$ cat src/rtl/eat_event_generator.sv
// Turns player/object pixel overlaps into per-level "eaten" masks and a spaced
// train of single-cycle score pulses, gold first, issued after each frame commit.
module eat_event_generator #(
  parameter int NUM_GOLD    = 8,
  parameter int NUM_DIAMOND = 16,
  parameter int IDX_W       = 4,
  parameter int CNT_W       = 5
) (
  input  logic                   clk,
  input  logic                   resetN,
  input  logic                   startOfFrame,
  input  logic                   levelRestart,
  input  logic                   playerDR,
  input  logic                   goldDR,
  input  logic [IDX_W-1:0]       goldIdx,
  input  logic                   diamondDR,
  input  logic [IDX_W-1:0]       diamondIdx,
  output logic                   player_eat_gold,
  output logic                   player_eat_dimond,
  output logic [NUM_GOLD-1:0]    gold_eaten_mask,
  output logic [NUM_DIAMOND-1:0] diamond_eaten_mask,
  output logic                   all_diamonds_eaten
);

  localparam int SUM_W = CNT_W + 8;
  localparam logic [CNT_W-1:0] CNT_MAX = '1;

  typedef enum logic [2:0] {IDLE, GOLD, GAP_G, DIAM, GAP_D} state_t;

  state_t                 state;
  logic [NUM_GOLD-1:0]    gold_pend;
  logic [NUM_DIAMOND-1:0] diam_pend;
  logic [NUM_GOLD-1:0]    gold_hit;
  logic [NUM_DIAMOND-1:0] diam_hit;
  logic [CNT_W-1:0]       gold_cnt;
  logic [CNT_W-1:0]       diam_cnt;
  logic [CNT_W-1:0]       gold_cnt_next;
  logic [CNT_W-1:0]       diam_cnt_next;
  logic [SUM_W-1:0]       gold_add;
  logic [SUM_W-1:0]       diam_add;

  // Out-of-range indices simply match no decoder bit. An object already pending
  // in the commit cycle is not re-armed, so it cannot be counted twice.
  genvar gi;
  generate
    for (gi = 0; gi < NUM_GOLD; gi++) begin : g_gold_hit
      assign gold_hit[gi] = playerDR && goldDR && (goldIdx == IDX_W'(gi)) &&
                            !gold_eaten_mask[gi] && !(startOfFrame && gold_pend[gi]);
    end
    for (gi = 0; gi < NUM_DIAMOND; gi++) begin : g_diam_hit
      assign diam_hit[gi] = playerDR && diamondDR && (diamondIdx == IDX_W'(gi)) &&
                            !diamond_eaten_mask[gi] && !(startOfFrame && diam_pend[gi]);
    end
  endgenerate

  function automatic logic [CNT_W-1:0] next_count(input logic [CNT_W-1:0] cnt,
                                                  input logic [SUM_W-1:0] add,
                                                  input logic             dec);
    logic [SUM_W-1:0] sum;
    begin
      sum = SUM_W'(cnt) + add - SUM_W'(dec);
      next_count = (sum > SUM_W'(CNT_MAX)) ? CNT_MAX : sum[CNT_W-1:0];
    end
  endfunction

  assign gold_add      = startOfFrame ? SUM_W'($countones(gold_pend)) : '0;
  assign diam_add      = startOfFrame ? SUM_W'($countones(diam_pend)) : '0;
  assign gold_cnt_next = next_count(gold_cnt, gold_add, state == GOLD);
  assign diam_cnt_next = next_count(diam_cnt, diam_add, state == DIAM);

  always_ff @(posedge clk or negedge resetN) begin
    if (!resetN) begin
      gold_pend          <= '0;
      diam_pend          <= '0;
      gold_eaten_mask    <= '0;
      diamond_eaten_mask <= '0;
      all_diamonds_eaten <= 1'b0;
    end else if (levelRestart) begin
      gold_pend          <= '0;
      diam_pend          <= '0;
      gold_eaten_mask    <= '0;
      diamond_eaten_mask <= '0;
      all_diamonds_eaten <= 1'b0;
    end else begin
      if (startOfFrame) begin
        gold_eaten_mask    <= gold_eaten_mask | gold_pend;
        diamond_eaten_mask <= diamond_eaten_mask | diam_pend;
        gold_pend          <= gold_hit;
        diam_pend          <= diam_hit;
      end else begin
        gold_pend <= gold_pend | gold_hit;
        diam_pend <= diam_pend | diam_hit;
      end
      all_diamonds_eaten <= &diamond_eaten_mask;
    end
  end

  // Pulses are registered alongside the state so each lasts exactly one cycle
  // and a gap state always separates two of them.
  always_ff @(posedge clk or negedge resetN) begin
    if (!resetN) begin
      state             <= IDLE;
      gold_cnt          <= '0;
      diam_cnt          <= '0;
      player_eat_gold   <= 1'b0;
      player_eat_dimond <= 1'b0;
    end else if (levelRestart) begin
      state             <= IDLE;
      gold_cnt          <= '0;
      diam_cnt          <= '0;
      player_eat_gold   <= 1'b0;
      player_eat_dimond <= 1'b0;
    end else begin
      gold_cnt          <= gold_cnt_next;
      diam_cnt          <= diam_cnt_next;
      player_eat_gold   <= 1'b0;
      player_eat_dimond <= 1'b0;
      unique case (state)
        IDLE, GAP_G: begin
          if (gold_cnt != '0) begin
            state           <= GOLD;
            player_eat_gold <= 1'b1;
          end else if (diam_cnt != '0) begin
            state             <= DIAM;
            player_eat_dimond <= 1'b1;
          end else begin
            state <= IDLE;
          end
        end
        GAP_D: begin
          if (diam_cnt != '0) begin
            state             <= DIAM;
            player_eat_dimond <= 1'b1;
          end else if (gold_cnt != '0) begin
            state           <= GOLD;
            player_eat_gold <= 1'b1;
          end else begin
            state <= IDLE;
          end
        end
        GOLD:    state <= GAP_G;
        DIAM:    state <= GAP_D;
        default: state <= IDLE;
      endcase
    end
  end

endmodule

$ cat config.mk
export PLATFORM = ihp-sg13g2
export DESIGN_NAME = eat_event_generator
export DESIGN_NICKNAME = d
export VERILOG_FILES = /design/src/rtl/eat_event_generator.sv
export SDC_FILE = /design/constraint.sdc
export NUM_CORES = 1
export LEC_CHECK = 0
export ABC_CLOCK_PERIOD_IN_PS = 2700
export BUFFER_PORTS_ARGS = -buffer_cell sg13g2_buf_4
export CORE_UTILIZATION = 35
export DETAILED_ROUTE_END_ITERATION = 8
export GPL_ROUTABILITY_DRIVEN = 0
export PLACE_DENSITY = 0.6
export SYNTH_ARGS = -nofsm -noshare
export SYNTH_HDL_FRONTEND = slang
export SYNTH_SLANG_ARGS = --single-unit
$ cat constraint.sdc
create_clock -name clk -period 2.7 [get_ports clk]
set_input_delay 0.54 -clock clk [delete_from_list [all_inputs] [get_ports clk]]
set_output_delay 0.54 -clock clk [all_outputs]
set_load 0.03 [all_outputs]
$ cat ihp-sg13g2_excerpts/config.mk
# From ihp-sg13g2/config.mk (excerpt)
# A value set with ?= is a default, which the design's own settings replace.
export DONT_USE_CELLS += \
sg13g2_lgcp_1 \
sg13g2_sighold \
sg13g2_slgcp_1 \
sg13g2_dfrbp_2
export IO_PLACER_V ?= Metal2
export IO_PLACER_H ?= Metal3
export MIN_ROUTING_LAYER    ?= Metal2
export MAX_ROUTING_LAYER    ?= Metal5
$ cat ihp-sg13g2_excerpts/tech.lef
# From ihp-sg13g2/lef/sg13g2_tech.lef (excerpt)
LAYER Metal1
  TYPE ROUTING ;
  DIRECTION HORIZONTAL ;
  PITCH 0.42 ;
  WIDTH 0.16 ;
END Metal1
LAYER Metal2
  TYPE ROUTING ;
  DIRECTION VERTICAL ;
  PITCH 0.48 ;
  WIDTH 0.20 ;
END Metal2
LAYER Metal3
  TYPE ROUTING ;
  DIRECTION HORIZONTAL ;
  PITCH 0.42 ;
  WIDTH 0.20 ;
END Metal3
LAYER Metal4
  TYPE ROUTING ;
  DIRECTION VERTICAL ;
  PITCH 0.48 ;
  WIDTH 0.20 ;
END Metal4
LAYER Metal5
  TYPE ROUTING ;
  DIRECTION HORIZONTAL ;
  PITCH 0.42 ;
  WIDTH 0.20 ;
END Metal5
# From ihp-sg13g2/lef/sg13g2_stdcell.lef (excerpt)
SITE CoreSite
  CLASS CORE ;
  SIZE 0.48 BY 3.78 ;
END CoreSite
$ cat ihp-sg13g2_excerpts/setRC.tcl
# From ihp-sg13g2/setRC.tcl (excerpt)
# Resistance in kohm and capacitance in pF, per um of wire. Final timing uses extracted values instead.
set_layer_rc -layer Metal2 -resistance 2.53519E-03 -capacitance 1.69121E-04
set_layer_rc -layer Metal3 -resistance 1.54329E-03 -capacitance 1.82832E-04
set_layer_rc -layer Metal4 -resistance 6.31424E-04 -capacitance 1.66454E-04
set_layer_rc -layer Metal5 -resistance 6.84051E-04 -capacitance 8.57431E-05
set_wire_rc -signal -resistance 2.07259E-03 -capacitance 1.73072E-04
set_wire_rc -clock -resistance 2.48603E-03 -capacitance 1.44812E-04
$ cat ihp-sg13g2_excerpts/cells.lib
/* An excerpt, not the whole library; the values are those that the flow read. It holds, for a
   selection of cell families, the type with the most total area after synthesis of run 1. Some
   cells of the worst setup path after synthesis of run 1 are included. Delay tables are given for
   some arcs of that path, cut to the rows and columns near its slews and loads. Where several
   tables fit an arc's edges, the slowest sets its delay; tables that set no delay on this path are
   left out. The other tables are samples, cut to their first index points. Everything else is left
   out. */
/* ihp-sg13g2/lib/sg13g2_stdcell_typ_1p20V_25C.lib */
library (sg13g2_stdcell_typ_1p20V_25C) {
  delay_model : table_lookup;
  capacitive_load_unit (1,pf);
  leakage_power_unit : "1pW";
  time_unit : "1ns";
  voltage_unit : "1V";
  input_threshold_pct_fall : 50;
  input_threshold_pct_rise : 50;
  nom_temperature : 25;
  nom_voltage : 1.2;
  output_threshold_pct_fall : 50;
  output_threshold_pct_rise : 50;
  slew_lower_threshold_pct_fall : 20;
  slew_lower_threshold_pct_rise : 20;
  slew_upper_threshold_pct_fall : 80;
  slew_upper_threshold_pct_rise : 80;
  operating_conditions (sg13g2_stdcell_typ_1p20V_25C) {
    process : 1;
    temperature : 25;
    voltage : 1.2;
  }
  lu_table_template (TIMING_DELAY_7x7ds1) {
    variable_1 : input_net_transition;
    variable_2 : total_output_net_capacitance;
  }
  power_lut_template (passive_POWER_7x1ds1) {
    variable_1 : input_transition_time;
  }
  cell (sg13g2_a21oi_1) {
    area : 9.072;
    cell_leakage_power : 114.477;
    pin (Y) {
      direction : "output";
      function : "!((A1*A2)+B1)";
      max_capacitance : 0.3;
    }
    pin (A1) {
      direction : "input";
      capacitance : 0.00301392;
      rise_capacitance : 0.00298592;
      fall_capacitance : 0.00304192;
    }
    pin (A2) {
      direction : "input";
      capacitance : 0.00304949;
      rise_capacitance : 0.00309582;
      fall_capacitance : 0.00300316;
    }
    pin (B1) {
      direction : "input";
      capacitance : 0.00287829;
      rise_capacitance : 0.0029488;
      fall_capacitance : 0.00280779;
    }
  }
  cell (sg13g2_a221oi_1) {
    area : 14.5152;
    pin (Y) {
      direction : "output";
      function : "!((A1*A2)+(B1*B2)+C1)";
      max_capacitance : 0.3;
      timing () {
        related_pin : "A1";
        timing_sense : negative_unate;
        timing_type : combinational;
        when : "(A2 * B1 * !B2 * !C1)";
        cell_rise (TIMING_DELAY_7x7ds1) {
          index_1 ("0.0186, 0.0966, 0.174");
          index_2 ("0.001, 0.0234, 0.039");
          values ( \
            "0.10679, 0.30735, 0.444921", \
            "0.135137, 0.3378, 0.475713", \
            "0.154811, 0.360753, 0.498959" \
          );
        }
      }
    }
    pin (A1) {
      direction : "input";
      capacitance : 0.00296655;
      rise_capacitance : 0.00294125;
      fall_capacitance : 0.00299185;
    }
    pin (A2) {
      direction : "input";
      capacitance : 0.00300247;
      rise_capacitance : 0.00305076;
      fall_capacitance : 0.00295419;
    }
    pin (B1) {
      direction : "input";
      capacitance : 0.00292453;
      rise_capacitance : 0.00291621;
      fall_capacitance : 0.00293285;
    }
    pin (B2) {
      direction : "input";
      capacitance : 0.00302059;
      rise_capacitance : 0.00308525;
      fall_capacitance : 0.00295594;
    }
    pin (C1) {
      direction : "input";
      capacitance : 0.0028559;
      rise_capacitance : 0.00293337;
      fall_capacitance : 0.00277843;
    }
  }
  cell (sg13g2_dfrbpq_1) {
    area : 48.9888;
    cell_leakage_power : 510.516;
    pin (Q) {
      direction : "output";
      function : "IQ";
      max_capacitance : 0.3;
      timing () {
        related_pin : "CLK";
        timing_sense : non_unate;
        timing_type : rising_edge;
        cell_rise (TIMING_DELAY_7x7ds1) {
          index_1 ("0.0186, 0.0966");
          index_2 ("0.001, 0.0234");
          values ( \
            "0.156312, 0.221556", \
            "0.193883, 0.259702" \
          );
        }
      }
    }
    pin (CLK) {
      direction : "input";
      capacitance : 0.00276968;
      rise_capacitance : 0.00296935;
      fall_capacitance : 0.00253673;
      internal_power () {
        rise_power (passive_POWER_7x1ds1) {
          index_1 ("0.0186, 0.0966, 0.174");
          values ( \
            "0.0110468, 0.0106605, 0.0106869" \
          );
        }
      }
    }
    pin (D) {
      direction : "input";
      capacitance : 0.00141962;
      rise_capacitance : 0.00140953;
      fall_capacitance : 0.00142972;
    }
    pin (RESET_B) {
      direction : "input";
      capacitance : 0.00508666;
      rise_capacitance : 0.00509659;
      fall_capacitance : 0.00507838;
    }
    ff (IQ,IQN) {
      clear : "RESET_B'";
      clocked_on : "CLK";
      next_state : "D";
    }
  }
  cell (sg13g2_nand2_1) {
    area : 7.2576;
    cell_leakage_power : 81.2456;
    pin (Y) {
      direction : "output";
      function : "!(A*B)";
      max_capacitance : 0.3;
    }
    pin (A) {
      direction : "input";
      capacitance : 0.00288593;
      rise_capacitance : 0.00292764;
      fall_capacitance : 0.00284422;
    }
    pin (B) {
      direction : "input";
      capacitance : 0.00297812;
      rise_capacitance : 0.00309603;
      fall_capacitance : 0.0028602;
    }
  }
  cell (sg13g2_nand4_1) {
    area : 10.8864;
    pin (Y) {
      direction : "output";
      function : "!(A*B*C*D)";
      max_capacitance : 0.3;
      timing () {
        related_pin : "D";
        timing_sense : negative_unate;
        timing_type : combinational;
        cell_fall (TIMING_DELAY_7x7ds1) {
          index_1 ("0.0186, 0.0966");
          index_2 ("0.001, 0.0234");
          values ( \
            "0.0829563, 0.26089", \
            "0.108794, 0.289985" \
          );
        }
      }
    }
    pin (A) {
      direction : "input";
      capacitance : 0.00287103;
      rise_capacitance : 0.00290247;
      fall_capacitance : 0.00283958;
    }
    pin (B) {
      direction : "input";
      capacitance : 0.00301034;
      rise_capacitance : 0.00310698;
      fall_capacitance : 0.00291369;
    }
    pin (C) {
      direction : "input";
      capacitance : 0.00302907;
      rise_capacitance : 0.00313842;
      fall_capacitance : 0.00291972;
    }
    pin (D) {
      direction : "input";
      capacitance : 0.00299934;
      rise_capacitance : 0.00312127;
      fall_capacitance : 0.00287742;
    }
  }
  cell (sg13g2_nor2_1) {
    area : 7.2576;
    cell_leakage_power : 82.9235;
    pin (Y) {
      direction : "output";
      function : "!(A+B)";
      max_capacitance : 0.3;
      timing () {
        related_pin : "B";
        timing_sense : negative_unate;
        timing_type : combinational;
        cell_rise (TIMING_DELAY_7x7ds1) {
          index_1 ("0.0186, 0.0966");
          index_2 ("0.001, 0.0234, 0.039");
          values ( \
            "0.0354437, 0.167884, 0.257977", \
            "0.0583183, 0.203188, 0.293381" \
          );
        }
      }
    }
    pin (A) {
      direction : "input";
      capacitance : 0.00304068;
      rise_capacitance : 0.00301218;
      fall_capacitance : 0.00306918;
    }
    pin (B) {
      direction : "input";
      capacitance : 0.00291906;
      rise_capacitance : 0.00299277;
      fall_capacitance : 0.00284534;
    }
  }
  cell (sg13g2_o21ai_1) {
    area : 9.072;
    pin (Y) {
      direction : "output";
      function : "!((A1+A2)*B1)";
      max_capacitance : 0.3;
      timing () {
        related_pin : "A2";
        timing_sense : negative_unate;
        timing_type : combinational;
        cell_fall (TIMING_DELAY_7x7ds1) {
          index_1 ("0.0966, 0.174, 0.3294, 0.6408");
          index_2 ("0.001, 0.0234");
          values ( \
            "0.0625656, 0.168741", \
            "0.0752713, 0.197652", \
            "0.0903018, 0.244209", \
            "0.105905, 0.314431" \
          );
        }
      }
    }
    pin (A1) {
      direction : "input";
      capacitance : 0.00337155;
      rise_capacitance : 0.00346418;
      fall_capacitance : 0.00327892;
    }
    pin (A2) {
      direction : "input";
      capacitance : 0.0033406;
      rise_capacitance : 0.00352754;
      fall_capacitance : 0.00315366;
    }
    pin (B1) {
      direction : "input";
      capacitance : 0.00320963;
      rise_capacitance : 0.00329962;
      fall_capacitance : 0.00311964;
    }
  }
  cell (sg13g2_xnor2_1) {
    area : 14.5152;
    cell_leakage_power : 194.767;
    pin (Y) {
      direction : "output";
      function : "!(A^B)";
      max_capacitance : 0.3;
      timing () {
        related_pin : "A";
        timing_sense : non_unate;
        timing_type : combinational;
        cell_rise (TIMING_DELAY_7x7ds1) {
          index_1 ("0.0186, 0.0966, 0.174");
          index_2 ("0.001, 0.0234");
          values ( \
            "0.0543961, 0.186415", \
            "0.0819378, 0.218583", \
            "0.0990472, 0.246367" \
          );
        }
      }
    }
    pin (A) {
      direction : "input";
      capacitance : 0.00562179;
      rise_capacitance : 0.00565498;
      fall_capacitance : 0.0055886;
    }
    pin (B) {
      direction : "input";
      capacitance : 0.00508831;
      rise_capacitance : 0.00510961;
      fall_capacitance : 0.00506701;
    }
  }
}
# Word-level counts from Yosys, hierarchy flattened
# Index checks and enable logic that the tools add are counted.
# classes
mul	0
bitwise_logic	4
div_mod_pow	0
n_lt_le_gt_ge	2
mux	29
add_sub_neg	26
eq_ne	26
n_shift	0
reduce_logical	154
# ops
op	count
$logic_and 1x1->1	98
$mux 16	4
$logic_not 1->1	48
$eq 4x3->1 const B	8
$eq 4x4->1 const B	8
$mux 8	4
$or 16x16->16	2
$gt 13x5->1 const B	2
$mux 5	5
$add 1x1->2	12
$add 2x2->3	6
$eq 4x2->1 const B	4
$or 8x8->8	2
$reduce_and 16->1	1
$sub 6x1->7	2
$add 3x3->4	3
$pmux 3 s4	1
$reduce_bool 5->1	2
$eq 4x1->1 const B	2
$logic_not 4->1	2
$mux 1	8
$add 5x4->6	1
$add 5x5->6	1
$eq 3x2->1 const B	2
other kinds (10)	13
# totals
input_bits	15
word_cells	251
mem_bits_rw	0
out_inout_bits	27
latch_bits	0
regBits	64
n_memories	0
rom_bits	0

# Longest topological paths before layout
# Gate-level depths: netlist of run 1.
# logic_depth
ltp_word	10
depth_mapped	15
mapped_depth_nobuf	13

# Worst setup path before layout of run 1
# OpenSTA, ideal clock, no wires.
# synth_path
kind	reg-to-reg
from	register diam_pend[7]
to	register diam_cnt[2]
n_path_buf	1
setup_ps	139
arrival_time_ps	2220
stages_incl_launch_ff	15
setup_slack_ps	341
synth_period_minus_slack_ps	2359
required_time_ps	2561
cell_sequence	dfrbpq_1 > buf_8 > xnor2_1 > xnor2_1 > xnor2_1 > o21ai_1 > a221oi_1 > nand3_1 > a21o_1 > a221oi_1 > nor2b_2 > mux2_1 > nor2_1 > nand4_1 > a221oi_1
# synth_via
elab_chain_len	10
# synth_rtl
element	line_no	text
start: declaration	32	logic [NUM_DIAMOND-1:0] diam_pend;
start signal: assignment	89	diam_pend <= diam_hit;
start signal: assignment	92	diam_pend <= diam_pend | diam_hit;
$add 1x1->2 (implied by the code) (*)	67	assign diam_add = startOfFrame ? SUM_W'($countones(diam_pend)) : '0;
$add 2x2->3 (implied by the code) (*)	67	
$add 3x3->4 (implied by the code) (*)	67	
$add 4x4->5 (implied by the code) (*)	67	
$mux 5 (*)	67	
$add 5x5->6 (*)	61	sum = SUM_W'(cnt) + add - SUM_W'(dec);
$sub 6x1->7 (*)	61	
$gt 13x5->1	62	next_count = (sum > SUM_W'(CNT_MAX)) ? CNT_MAX : sum[CNT_W-1:0];
$mux 5 (*)	62	
$mux 5 (*)	107	end else if (levelRestart) begin
end signal: assignment	115	diam_cnt <= diam_cnt_next;
end: declaration	36	logic [CNT_W-1:0] diam_cnt;
# Mark *: on every way between the ends. The rest lies on a longest branch, timed or not.
# A chain may end at the register's enable or synchronous reset.

# Worst setup path after layout of run 1
# layout_path
from	register diam_pend[5]
to	register diam_cnt[2]
# Same word-level chain as after synthesis.

# Use of the excerpt's cells after synthesis of run 1
# synth_cell_usage
lib_cell	count	area_um2
dfrbpq_1	64	3135.3
xnor2_1	33	479.0
a21oi_1	52	471.7
nor2_1	55	399.2
nand2_1	35	254.0
o21ai_1	22	199.6
nand4_1	17	185.1
a221oi_1	7	101.6
types not in the excerpt (27)	237	2487.2
total	522	7712.6

# Cell delays on the worst setup path before layout of run 1
# OpenSTA, ideal clock, no wires.
# synth_launch
kind	reg-to-reg
launch_clock_arrival_ns	0.0000
# synth_arcs
lib_cell	arc	edges	input_slew_ns	output_load_pF	arc_delay_ns	out_arrival_ns
dfrbpq_1	CLK -> Q	rise -> rise	0.0000	0.0087	0.1698	0.1698
buf_8	A -> X	rise -> rise	0.0467	0.0207	0.0773	0.2470
xnor2_1	A -> Y	rise -> rise	0.0251	0.0153	0.1412	0.3882
xnor2_1	B -> Y	rise -> rise	0.1547	0.0115	0.1604	0.5485
xnor2_1	A -> Y	rise -> rise	0.1406	0.0210	0.2194	0.7680
o21ai_1	A2 -> Y	rise -> fall	0.2070	0.0084	0.1208	0.8888
a221oi_1	A1 -> Y	fall -> rise	0.0821	0.0114	0.2233	1.1121
nand3_1	C -> Y	rise -> fall	0.2096	0.0083	0.1559	1.2680
a21o_1	A1 -> X	fall -> fall	0.1111	0.0145	0.1647	1.4327
a221oi_1	B2 -> Y	fall -> rise	0.0609	0.0027	0.1385	1.5712
nor2b_2	B_N -> Y	rise -> rise	0.1057	0.0102	0.1468	1.7180
mux2_1	S -> X	rise -> fall	0.0690	0.0056	0.1737	1.8917
nor2_1	B -> Y	fall -> rise	0.0430	0.0063	0.0747	1.9664
nand4_1	D -> Y	rise -> fall	0.0752	0.0030	0.1175	2.0838
a221oi_1	B2 -> Y	fall -> rise	0.0867	0.0014	0.1363	2.2201
# synth_capture
arrival_time_ns	2.2201
required_time_ns	2.5612
setup_slack_ns	0.3411

==> impl_results.md, run 1 <==
- Max_slew headroom: 86.9%
- Pre-antenna DRT Iters: 4
- DR WL/cell: 25.3 microns
- Worst Setup Start Kind: flop
- Total Routing Usage GR: 6.18%
- Crit Path Max Fanout: 8
- Largest net degree at the start of global routing: 17
- Post-synthesis sequential area ratio: 40.7%
- Ports: 42
- Tmin final: 2.58 ns
- CP Data Required Time: 2.85 ns
- Crit path launch: diam_pend[5]
- Delay of the slowest cell on the worst path: 0.28 ns
- Fillers: 1329
- Fmax: 0.387 GHz
- Finished Layout Cells: 596
- TritonCTS Buffers: 17
- Nets: 613
- DRT iter0 DRCs: 241
- Clk root buf: buf_8
- Place WS: 0.0166 ns
- Metal3 wire length: 6.65 mm
- Yosys warning count: 1
- Die Span Y: 183 microns
- Setup crit end kind: flop
- DP Wirelength: 11.8 mm
- Worst Setup Slack, final: 0.119 ns
- Slew Limit Fails: 0
- Remaining Overflow, GRT: 0
- Vias in the first global route: 3935
- CTS sink cnt: 64
- Antenna viol nets, final: 0
- Syn_area_per_cell: 14.8 sq um
- Syn nets: 537
- Layout area overhead: 18.3%
- Tapcell Cnt: 0
- Initial Utilization: 36.3%
- Outcome: complete, but fails checks
- CTS clk-pin slew, worst paths: 0.03 ns
- Top delay family on crit path: simple AND/OR/NAND/NOR gates
- CP Data Arrival Time: 2.73 ns
- Period utilization: 95.6%
- Global-route wire length before repair: 24.1 mm
- Yosys top cell by area: dfrbpq_1
- PD cells: 344 nW/um^2
- Hold Vio Cnt, Final: 0
- Die ar.: 33700 sq um
- Max_cap viols: 0
- Max-fanout violation count: 1
- Top post-synthesis cells by area: dfrbpq_1 (41%), xnor2_1 (6.2%), a21oi_1 (6.1%)
- TritonCTS clock tree: built
- Critical path class: flop to flop
- Synth top area share: 40.7%
- CP Buf/Inv Count: 3
- Maximum clock path buffer count: 2
- Worst hold start: gold_eaten_mask[6]
- # DRC: 0
- Mapped Cells: 522
- Vias per cell: 6.70
- Synth cell types: 35
- Core Region: 21200 sq um
- Cell breakdown of the critical path: xnor2_1 -> buf_1 -> mux2_2 -> nor2_1 -> or4_1 -> o21ai_1 -> and4_2 -> or2_2 -> xnor2_1 -> xnor2_1 -> buf_2 -> nand3_1 -> nand4_1 -> buf_1 -> nand4_1 -> a221oi_1
- Metal2 Routed Length: 8.04 mm
- Initial antenna violation count: 0
- Mapped cell area: 7710 sq um
- Failing checks: max-fanout violations
- Fraction of layout cells with a size suffix above 1: 12.6%
- Chip Width: 183 microns
- Latest clock arrival within the worst-skew pair: 0.29 ns
- Reg-to-Reg Start: diam_pend[5]
- CTS Hold Bufs: 0
- IO buf count: 41
- Htree depth: 4
- Routed via count: 3994
- Min-Delay Path Class: flop to flop
- WL final: 15.1 mm
- Slowest-stage cell, CP: or4_1
- Placed Cells: 558
- Metal4 Routed Length: 415 microns
- Crit path top cell by count: xnor2_1
- Count of state elements after synthesis: 64
- Setup violations, final: 0
- Max VDD drop: 0.00468 V
- LEAKAGE: 806 nW
- Most used DFF post-synth: dfrbpq_1
- Clk_skew: 0.00576 ns
- N_diodes: 0
- Row cnt: 38
- Worst Max-Slew Pin Slew: 0.329 ns
logic make-up (layout without fill, tap and decap cells):
kind of cell | after synthesis | after routing | share of synthesized area (%)
simple gates | 228 | 228 | 27.1
xor+xnor | 39 | 39 | 7.34
flops | 64 | 64 | 40.7
mux | 8 | 8 | 1.93
compound gates | 125 | 125 | 17.0
buf+inv | 58 | 132 | 5.93
flip-flops by register name, indices dropped and copies added, names as in the netlist:
signal,flops
diam_pend,16
diamond_eaten_mask,16
gold_eaten_mask,8
gold_pend,8
diam_cnt,5
gold_cnt,5
state,3
all_diamonds_eaten,1
player_eat_dimond,1
player_eat_gold,1
worst paths after layout:
| kind | cells past startpoint | to | slack [ns] |
|---|---|---|---|
| worst max-delay path | 16 | diam_cnt[2] | 0.12 |
| worst min-delay path | 2 | gold_eaten_mask[6] | 0.31 |
| worst max register to register | 16 | diam_cnt[2] | 0.12 |
| worst min register to register | 2 | gold_eaten_mask[6] | 0.31 |
| max in group asynchronous | 4 | diam_cnt[2] | 1.56 |
| min in group asynchronous | 2 | gold_pend[5] | 0.61 |
timing repair:
item,CTS,global route
setup buffers,0,21
resized for setup,0,5
endpoints found under the setup margin,0,9
synth_stat cells, types with 12 or more instances:
| cell type | count |
|---|---|
| xnor2_1 | 33 |
| a21oi_1 | 52 |
| nor2_1 | 55 |
| buf_1 | 23 |
| inv_1 | 20 |
| o21ai_1 | 22 |
| nor3_1 | 17 |
| dfrbpq_1 | 64 |
| nand2_1 | 35 |
| nand2b_1 | 15 |
| a21o_1 | 34 |
| or2_1 | 12 |
| nor4_1 | 34 |
| nand4_1 | 17 |
stage by stage:
| step | hold slack, ns | util, % | cell area (sq um) | power [W] | TNS (ns) |
|---|---|---|---|---|---|
| after floorplan | 0.273 | - | 7710 | 0.00178 | 0 |
| after global placement | 0.285 | 38.6 | 8200 | 0.00189 | 0 |
| after detailed placement | 0.292 | 38.6 | 8200 | 0.00190 | 0 |
| final | 0.307 | 43.0 | 9120 | 0.00313 | 0 |
| after global routing | 0.327 | 43.0 | 9120 | 0.00324 | -0.0639 |
| after CTS | 0.306 | 42.1 | 8950 | 0.00313 | 0 |
layout make-up:
cell class	count	area (sq um)	share of cell area [%]
clock buffer	17	749	8.22
inverter	20	109	1.19
multi-input combinational	400	4130	45.2
sequential	64	3140	34.4
timing repair buffer	95	996	10.9
tightest hold or removal path, stage by stage (launching register included):
cell and delay, ns:
dfrbpq_1 0.19, a21oi_1 0.05, nor2_1 0.03
cell usage in the layout (no fill, tap or decap), types with 9 or more instances in the layout:
cell	Yosys	routed
nand4_1	17	17
buf_16	0	16
nor3_1	17	17
a21oi_1	52	52
buf_4	3	41
nor4_1	34	34
inv_1	20	20
dfrbpq_1	64	61
o21ai_1	22	22
a21o_1	34	33
or2_1	12	12
buf_1	23	49
nand2b_1	15	15
nand3_1	9	9
nand2_1	35	34
a22oi_1	10	10
nor2_1	55	55
xnor2_1	33	33
per-layer routing:
metal / vias up / track usage, % / share of wire (%)
Metal1: 2058 / - / -
Metal2: 1834 / 15.8 / 53
Metal3: 102 / 9.58 / 44
Metal4: 0 / 0 / 2.7
Metal5: - / 0 / 0
where the power goes:
group	switching [W]	internal (W)	total (W)
sequential	0.0000468	0.00139	0.00144
combinational	0.000275	0.000196	0.000471
clock	0.000338	0.000884	0.00122
total	0.000659	0.00247	0.00313
Note: power is estimated with default switching activity, not from simulation.
==> run 2, diff against run 1 <==
CORE_UTILIZATION = 25   (was 35)
PLACE_DENSITY = 0.48   (was 0.6)
SLEW_MARGIN = 20   (was not set)
==> run 2 against run 1 <==
  * The run still ends with max-fanout violations unresolved
  * Sequential power about the same
  * Clock power about the same
  * Sequential share of layout area up 0.34 points
  * Hold slack worse by 0.010 ns
  * Cell count down 1.7%
  * Critical path depth down 2
  * First-iteration DRC count down 14%
  * Critical endpoint unchanged
  * Largest cell class unchanged
  * Largest power group unchanged
  * Highest routed layer is now Metal5
==> impl_results.md, run 2 (synthesized netlist as in run 1, its figures left out) <==
- End of the critical path: diam_cnt[2] (unchanged)
- Min-Delay Path Class: flop to flop (unchanged)
- Design area: 9040 sq um (was 9120 sq um)
- Max VDD drop: 0.00626 V (was 0.00468 V)
- Post-DP Area: 8190 sq um (was 8200 sq um)
- CTS Hold Bufs: 0 (unchanged)
- Delay of the slowest cell on the worst path: 0.22 ns (was 0.28 ns)
- Maximum clock path buffer count: 2 (unchanged)
- Largest net degree at the start of global routing: 17 (unchanged)
- CTS clk-pin slew, worst paths: 0.03 ns (about the same)
- Placed Cells: 557 (was 558)
- Clk root buf: buf_8 (unchanged)
- PD cells: 346 nW/um^2 (was 344 nW/um^2)
- Layout area overhead: 17.2% (was 18.3%)
- Initial Utilization: 25.3% (was 36.3%)
- CP Data Required Time: 2.85 ns (about the same)
- IO buf count: 41 (unchanged)
- Worst Max-Slew Pin Slew: 0.333 ns (was 0.329 ns)
- CP Data Arrival Time: 2.69 ns (was 2.73 ns)
- Tmin final: 2.53 ns (was 2.58 ns)
- Initial antenna violation count: 0 (unchanged)
- Vias in the first global route: 3998 (was 3935)
- Clk_skew: 0.00749 ns (was 0.00576 ns)
- Period utilization: 93.8% (was 95.6%)
- Max_slew headroom: 86.7% (was 86.9%)
- Slew Limit Fails: 0 (unchanged)
- TritonCTS Buffers: 17 (unchanged)
- Die ar.: 44400 sq um (was 33700 sq um)
- Setup violations, final: 0 (unchanged)
- Most frequent cells in the layout: dfrbpq_1 (59), nor2_1 (55), a21oi_1 (52) (was dfrbpq_1 (61), nor2_1 (55), a21oi_1 (52))
- TritonCTS clock tree: built (unchanged)
- Chip Width: 211 microns (was 183 microns)
- Hold Vio Cnt, Final: 0 (unchanged)
- Tapcell Cnt: 0 (unchanged)
- Slowest-stage cell, CP: xnor2_1 (was or4_1)
- Worst Setup Start Kind: flop (unchanged)
- Outcome: complete, but fails checks (unchanged)
- Ports: 42 (unchanged)
- N_diodes: 0 (unchanged)
- Failing checks: max-fanout violations (unchanged)
- Total Routing Usage GR: 4.80% (was 6.18%)
- Core Region: 30500 sq um (was 21200 sq um)
- Area occupied by multi-input gates: 4120 sq um (was 4130 sq um)
- Nets: 603 (was 613)
- Finished Layout Cells: 586 (was 596)
- WL final: 15.7 mm (was 15.1 mm)
- Global-route wire length before repair: 24.8 mm (was 24.1 mm)
- CTS sink cnt: 64 (unchanged)
- Max-fanout violation count: 1 (unchanged)
- Max_cap viols: 0 (unchanged)
- LEAKAGE: 1390 nW (was 806 nW)
- Cell breakdown of the critical path: xnor2_1 -> xnor2_1 -> xnor2_1 -> o21ai_1 -> a221oi_1 -> buf_2 -> nand3_1 -> a21o_1 -> a221oi_1 -> nor2b_2 -> mux2_1 -> nor2_1 -> nand4_1 -> a221oi_1 (was xnor2_1 -> buf_1 -> mux2_2 -> nor2_1 -> or4_1 -> o21ai_1 -> and4_2 -> or2_2 -> xnor2_1 -> xnor2_1 -> buf_2 -> nand3_1 -> nand4_1 -> buf_1 -> nand4_1 -> a221oi_1)
- Top Registers: diam_pend: 16 flops, diamond_eaten_mask: 16 flops (unchanged)
- # DRC: 0 (unchanged)
- DR WL/cell: 26.8 microns (was 25.3 microns)
- Fmax: 0.395 GHz (was 0.387 GHz)
- Reg-to-Reg Start: diam_pend[11] (was diam_pend[5])
- Latest clock arrival within the worst-skew pair: 0.29 ns (about the same)
- DRT iter0 DRCs: 207 (was 241)
- Flop2flop setup slack: 0.17 ns (was 0.12 ns)
- Crit path launch: diam_pend[11] (was diam_pend[5])
- Antenna viol nets, final: 0 (unchanged)
- Fillers: 2060 (was 1329)
- Die Span Y: 211 microns (was 183 microns)
- FF+latch area: 3140 sq um (about the same)
- Htree depth: 4 (unchanged)
- R2R cell count: 14 (was 16)
- Setup TNS: 0 ns (unchanged)
- Total power: 0.00313 W (about the same)
- Critical path class: flop to flop (unchanged)
- Remaining Overflow, GRT: 0 (unchanged)
- Pre-antenna DRT Iters: 4 (unchanged)
- Vias per cell: 6.70 (about the same)
- Crit Path Max Fanout: 6 (was 8)
- Fraction of layout cells with a size suffix above 1: 12.5% (was 12.6%)
- DP Wirelength: 12.5 mm (was 11.8 mm)
- FF-to-FF End: diam_cnt[2] (unchanged)
- Row cnt: 46 (was 38)
- Routed via count: 3924 (was 3994)
- Most common cell after layout, fill and taps aside: dfrbpq_1 (unchanged)
- Setup crit end kind: flop (unchanged)
[run 2: cell count changes in the layout (fill, tap and decap cells not counted), moves of 2 or more]
cell / delta
dfrbpq_1: -2
buf_2: -2
dfrbpq_2: +2
buf_1: -8
[run 2: cell type report]
class	instances	share of cell area (%)
timing repair buffer	85	10.2
multi-input combinational	400	45.6
clock buffer	17	8.29
sequential	64	34.8
inverter	20	1.20
[run 2: layer usage]
metal	vias up	wire, microns	global-route usage [%]
Metal1	2032	-	-
Metal3	71	7220	7.98
Metal4	2	381	0
Metal2	1819	8080	11.6
Metal5	-	9	0
[run 2: worst min-delay path by stage]
stage | to | from | cells after the start
floorplan | state[0] | state[2] | 1
global placement | state[0] | state[2] | 1
detailed placement | gold_eaten_mask[5] | gold_eaten_mask[5] | 2
CTS | gold_eaten_mask[5] | gold_eaten_mask[5] | 2
global route | gold_eaten_mask[0] | gold_eaten_mask[0] | 2
finish | gold_eaten_mask[5] | gold_eaten_mask[5] | 2
[run 2: worst max-delay path: cells and delay by family (launching register included)]
family          cells  cell delay [ns]
compound gates      5             0.83
xor+xnor            3             0.49
buf+inv             1             0.13
flops               1             0.21
mux                 1             0.19
simple gates        4             0.55
[run 2: what timing repair did]
item | 4_1_cts | 5_1_grt
gates resized for setup | 0 | 5
setup endpoints to repair | 0 | 6
setup buffers | 0 | 12
[run 2: stage by stage]
| step | hold slack (ns) | utilization (%) | setup slack [ns] |
|---|---|---|---|
| after global placement | 0.289 | 26.9 | 0.230 |
| after detailed placement | 0.292 | 26.9 | 0.131 |
| final | 0.297 | 29.7 | 0.166 |
| after global routing | 0.321 | 29.7 | -0.0419 |
| after floorplan | 0.273 | - | 0.341 |
| after CTS | 0.299 | 29.4 | 0.107 |
[run 2: report_power, final]
group | total, W | switching [W] | internal, W
Sequential | 0.00144 | 0.0000490 | 0.00139
Combinational | 0.000465 | 0.000273 | 0.000192
Clock | 0.00122 | 0.000337 | 0.000885
Total | 0.00313 | 0.000659 | 0.00247
==> run 3, diff against run 2 <==
CELL_PAD_IN_SITES_DETAIL_PLACEMENT = 0   (was not set)
CELL_PAD_IN_SITES_GLOBAL_PLACEMENT = 1   (was not set)
CTS_CLUSTER_SIZE = 4   (was not set)
PLACE_DENSITY = 0.56   (was 0.48)
==> run 3 against run 2 <==
  * The flow still finishes with violations (max-fanout violations)
  * Combinational power rose by 1%
  * Wire length barely moved
  * Worst setup slack got worse by 0.049 ns
  * Sequential power barely moved
  * Cell count rose by 0.51%
  * Sequential share of layout area fell by 0.20 points
  * Hold slack got worse by 0.0024 ns
  * Fmax fell by 1.9%
  * Total power barely moved
  * Critical endpoint unchanged
  * Largest cell class unchanged
  * Highest routed layer is now Metal4
==> impl_results.md, run 3 (synthesized netlist as in run 1, its figures left out) <==
- Setup crit end kind: flop (unchanged)
- Hold Vio Cnt, Final: 0 (unchanged)
- Cell breakdown of the critical path: xnor2_1 -> buf_2 -> mux2_2 -> nor2b_1 -> or4_1 -> o21ai_1 -> and4_2 -> or2_2 -> xnor2_1 -> xnor2_1 -> buf_2 -> nand3_1 -> nand4_1 -> buf_2 -> buf_1 -> nand4_1 -> a221oi_1 (was xnor2_1 -> xnor2_1 -> xnor2_1 -> o21ai_1 -> a221oi_1 -> buf_2 -> nand3_1 -> a21o_1 -> a221oi_1 -> nor2b_2 -> mux2_1 -> nor2_1 -> nand4_1 -> a221oi_1)
- Fillers: 2044 (was 2060)
- Clk_skew: 0.0123 ns (was 0.00749 ns)
- Busiest grt layer: Metal2 (unchanged)
- Clk root buf: buf_8 (unchanged)
- Fraction of layout cells with a size suffix above 1: 12.4% (was 12.5%)
- Critical path class: flop to flop (unchanged)
- Worst hold margin: 0.295 ns (was 0.297 ns)
- Antenna viol nets, final: 0 (unchanged)
- GRT Metal2 Usage: 11.5% (was 11.6%)
- Layout area overhead: 17.6% (was 17.2%)
- Tmin final: 2.58 ns (was 2.53 ns)
- Row cnt: 46 (unchanged)
- Worst Setup Start Kind: flop (unchanged)
- Top delay family on crit path: simple AND/OR/NAND/NOR gates (was compound AO/OA/AOI/OAI gates)
- Global-route wire length before repair: 25.3 mm (was 24.8 mm)
- Most frequent cells in the layout: dfrbpq_1 (63), nor2_1 (55), a21oi_1 (51) (was dfrbpq_1 (59), nor2_1 (55), a21oi_1 (52))
- Max-fanout violation count: 1 (unchanged)
- Outcome: complete, but fails checks (unchanged)
- CTS clk-pin slew, worst paths: 0.03 ns (about the same)
- Initial antenna violation count: 0 (unchanged)
- Failing checks: max-fanout violations (unchanged)
- Latest clock arrival within the worst-skew pair: 0.30 ns (was 0.29 ns)
- Htree depth: 4 (unchanged)
- N_diodes: 0 (unchanged)
- Total power: 0.00313 W (about the same)
- Crit Path Max Fanout: 6 (unchanged)
- CP Buf/Inv Count: 4 (was 1)
- Tapcell Cnt: 0 (unchanged)
- Remaining Overflow, GRT: 0 (unchanged)
- Top Registers: diam_pend: 16 flops, diamond_eaten_mask: 16 flops (unchanged)
- Period utilization: 95.7% (was 93.8%)
- # DRC: 0 (unchanged)
- PD cells: 345 nW/um^2 (was 346 nW/um^2)
- Vias per cell: 6.60 (was 6.70)
- IO buf count: 41 (unchanged)
- Largest net degree at the start of global routing: 17 (unchanged)
- CTS sink cnt: 64 (unchanged)
- Nets: 606 (was 603)
- Worst Max-Slew Pin Slew: 0.406 ns (was 0.333 ns)
- Worst Setup Slack, final: 0.117 ns (was 0.166 ns)
- TritonCTS Buffers: 17 (unchanged)
- DR WL/cell: 26.6 microns (was 26.8 microns)
- Die Span Y: 211 microns (unchanged)
- Min-Delay Path Class: flop to flop (unchanged)
- Total Routing Usage GR: 4.89% (was 4.80%)
- Fmax: 0.387 GHz (was 0.395 GHz)
- Ports: 42 (unchanged)
- DRT iter0 DRCs: 247 (was 207)
- Routed via count: 3888 (was 3924)
- Place WS: 0.0820 ns (was 0.131 ns)
- Pre-antenna DRT Iters: 6 (was 4)
- CP Data Arrival Time: 2.74 ns (was 2.69 ns)
- Slew Limit Fails: 0 (unchanged)
- Vias in the first global route: 3976 (was 3998)
- Most common cell after layout, fill and taps aside: dfrbpq_1 (unchanged)
- TritonCTS clock tree: built (unchanged)
- CTS Hold Bufs: 0 (unchanged)
- Delay of the slowest cell on the worst path: 0.27 ns (was 0.22 ns)
- Maximum clock path buffer count: 2 (unchanged)
- LEAKAGE: 1380 nW (was 1390 nW)
- DP Wirelength: 12.6 mm (was 12.5 mm)
- CP Data Required Time: 2.86 ns (was 2.85 ns)
- Die ar.: 44400 sq um (unchanged)
- Chip Width: 211 microns (unchanged)
- Metal4 global-route usage: 0.0300% (was 0%)
- Max_cap viols: 0 (unchanged)
- Max VDD drop: 0.0189 V (was 0.00626 V)
- Core Region: 30500 sq um (unchanged)
- Max_slew headroom: 83.8% (was 86.7%)
- Initial Utilization: 25.3% (unchanged)
- Slowest-stage cell, CP: or4_1 (was xnor2_1)
- Metal3 Use GR: 8.32% (was 7.98%)
- Flop2flop setup slack: 0.12 ns (was 0.17 ns)
- Setup violations, final: 0 (unchanged)
- Setup TNS: 0 ns (unchanged)
- WL final: 15.7 mm (about the same)
-- run 3: metrics by stage --
step,utilization (%),cell area (sq um),instances
final,29.8,9070,589
after global placement,26.9,8210,559
after detailed placement,26.9,8210,559
after global routing,29.8,9070,589
after floorplan,-,7710,522
after CTS,29.4,8960,576
-- run 3: report_power, final --
| part | internal [W] | switching, W |
|---|---|---|
| Clock | 0.000885 | 0.000334 |
| Sequential | 0.00139 | 0.0000457 |
| Combinational | 0.000194 | 0.000275 |
-- run 3: path summary, 6_finish.rpt --
check                             startpoint                    end  cells past startpoint
worst min-delay path                state[2]               state[0]                      1
max in group asynchronous             resetN  diamond_eaten_mask[3]                      4
worst min register to register      state[2]               state[0]                      1
min in group asynchronous             resetN           gold_pend[0]                      1
worst max-delay path            diam_pend[7]            diam_cnt[2]                     17
worst max register to register  diam_pend[7]            diam_cnt[2]                     17
-- run 3: final cells by class --
type	count	area, sq um	share of cell area [%]
multi-input combinational	400	4130	45.6
clock buffer	17	749	8.26
inverter	20	109	1.20
sequential	64	3140	34.6
timing repair buffer	88	945	10.4
-- run 3: metal layers --
| metal | wire length [microns] | part of all wire (%) |
|---|---|---|
| Metal4 | 282 | 1.8 |
| Metal5 | 0 | 0 |
| Metal3 | 7130 | 45 |
| Metal2 | 8280 | 53 |
-- run 3: timing repair --
| action | 4_1_cts | 5_1_grt |
|---|---|---|
| setup buffers | 0 | 13 |
| endpoints found under the setup margin | 0 | 5 |
| hold endpoints to repair | 0 | 0 |
| resized for setup | 0 | 3 |
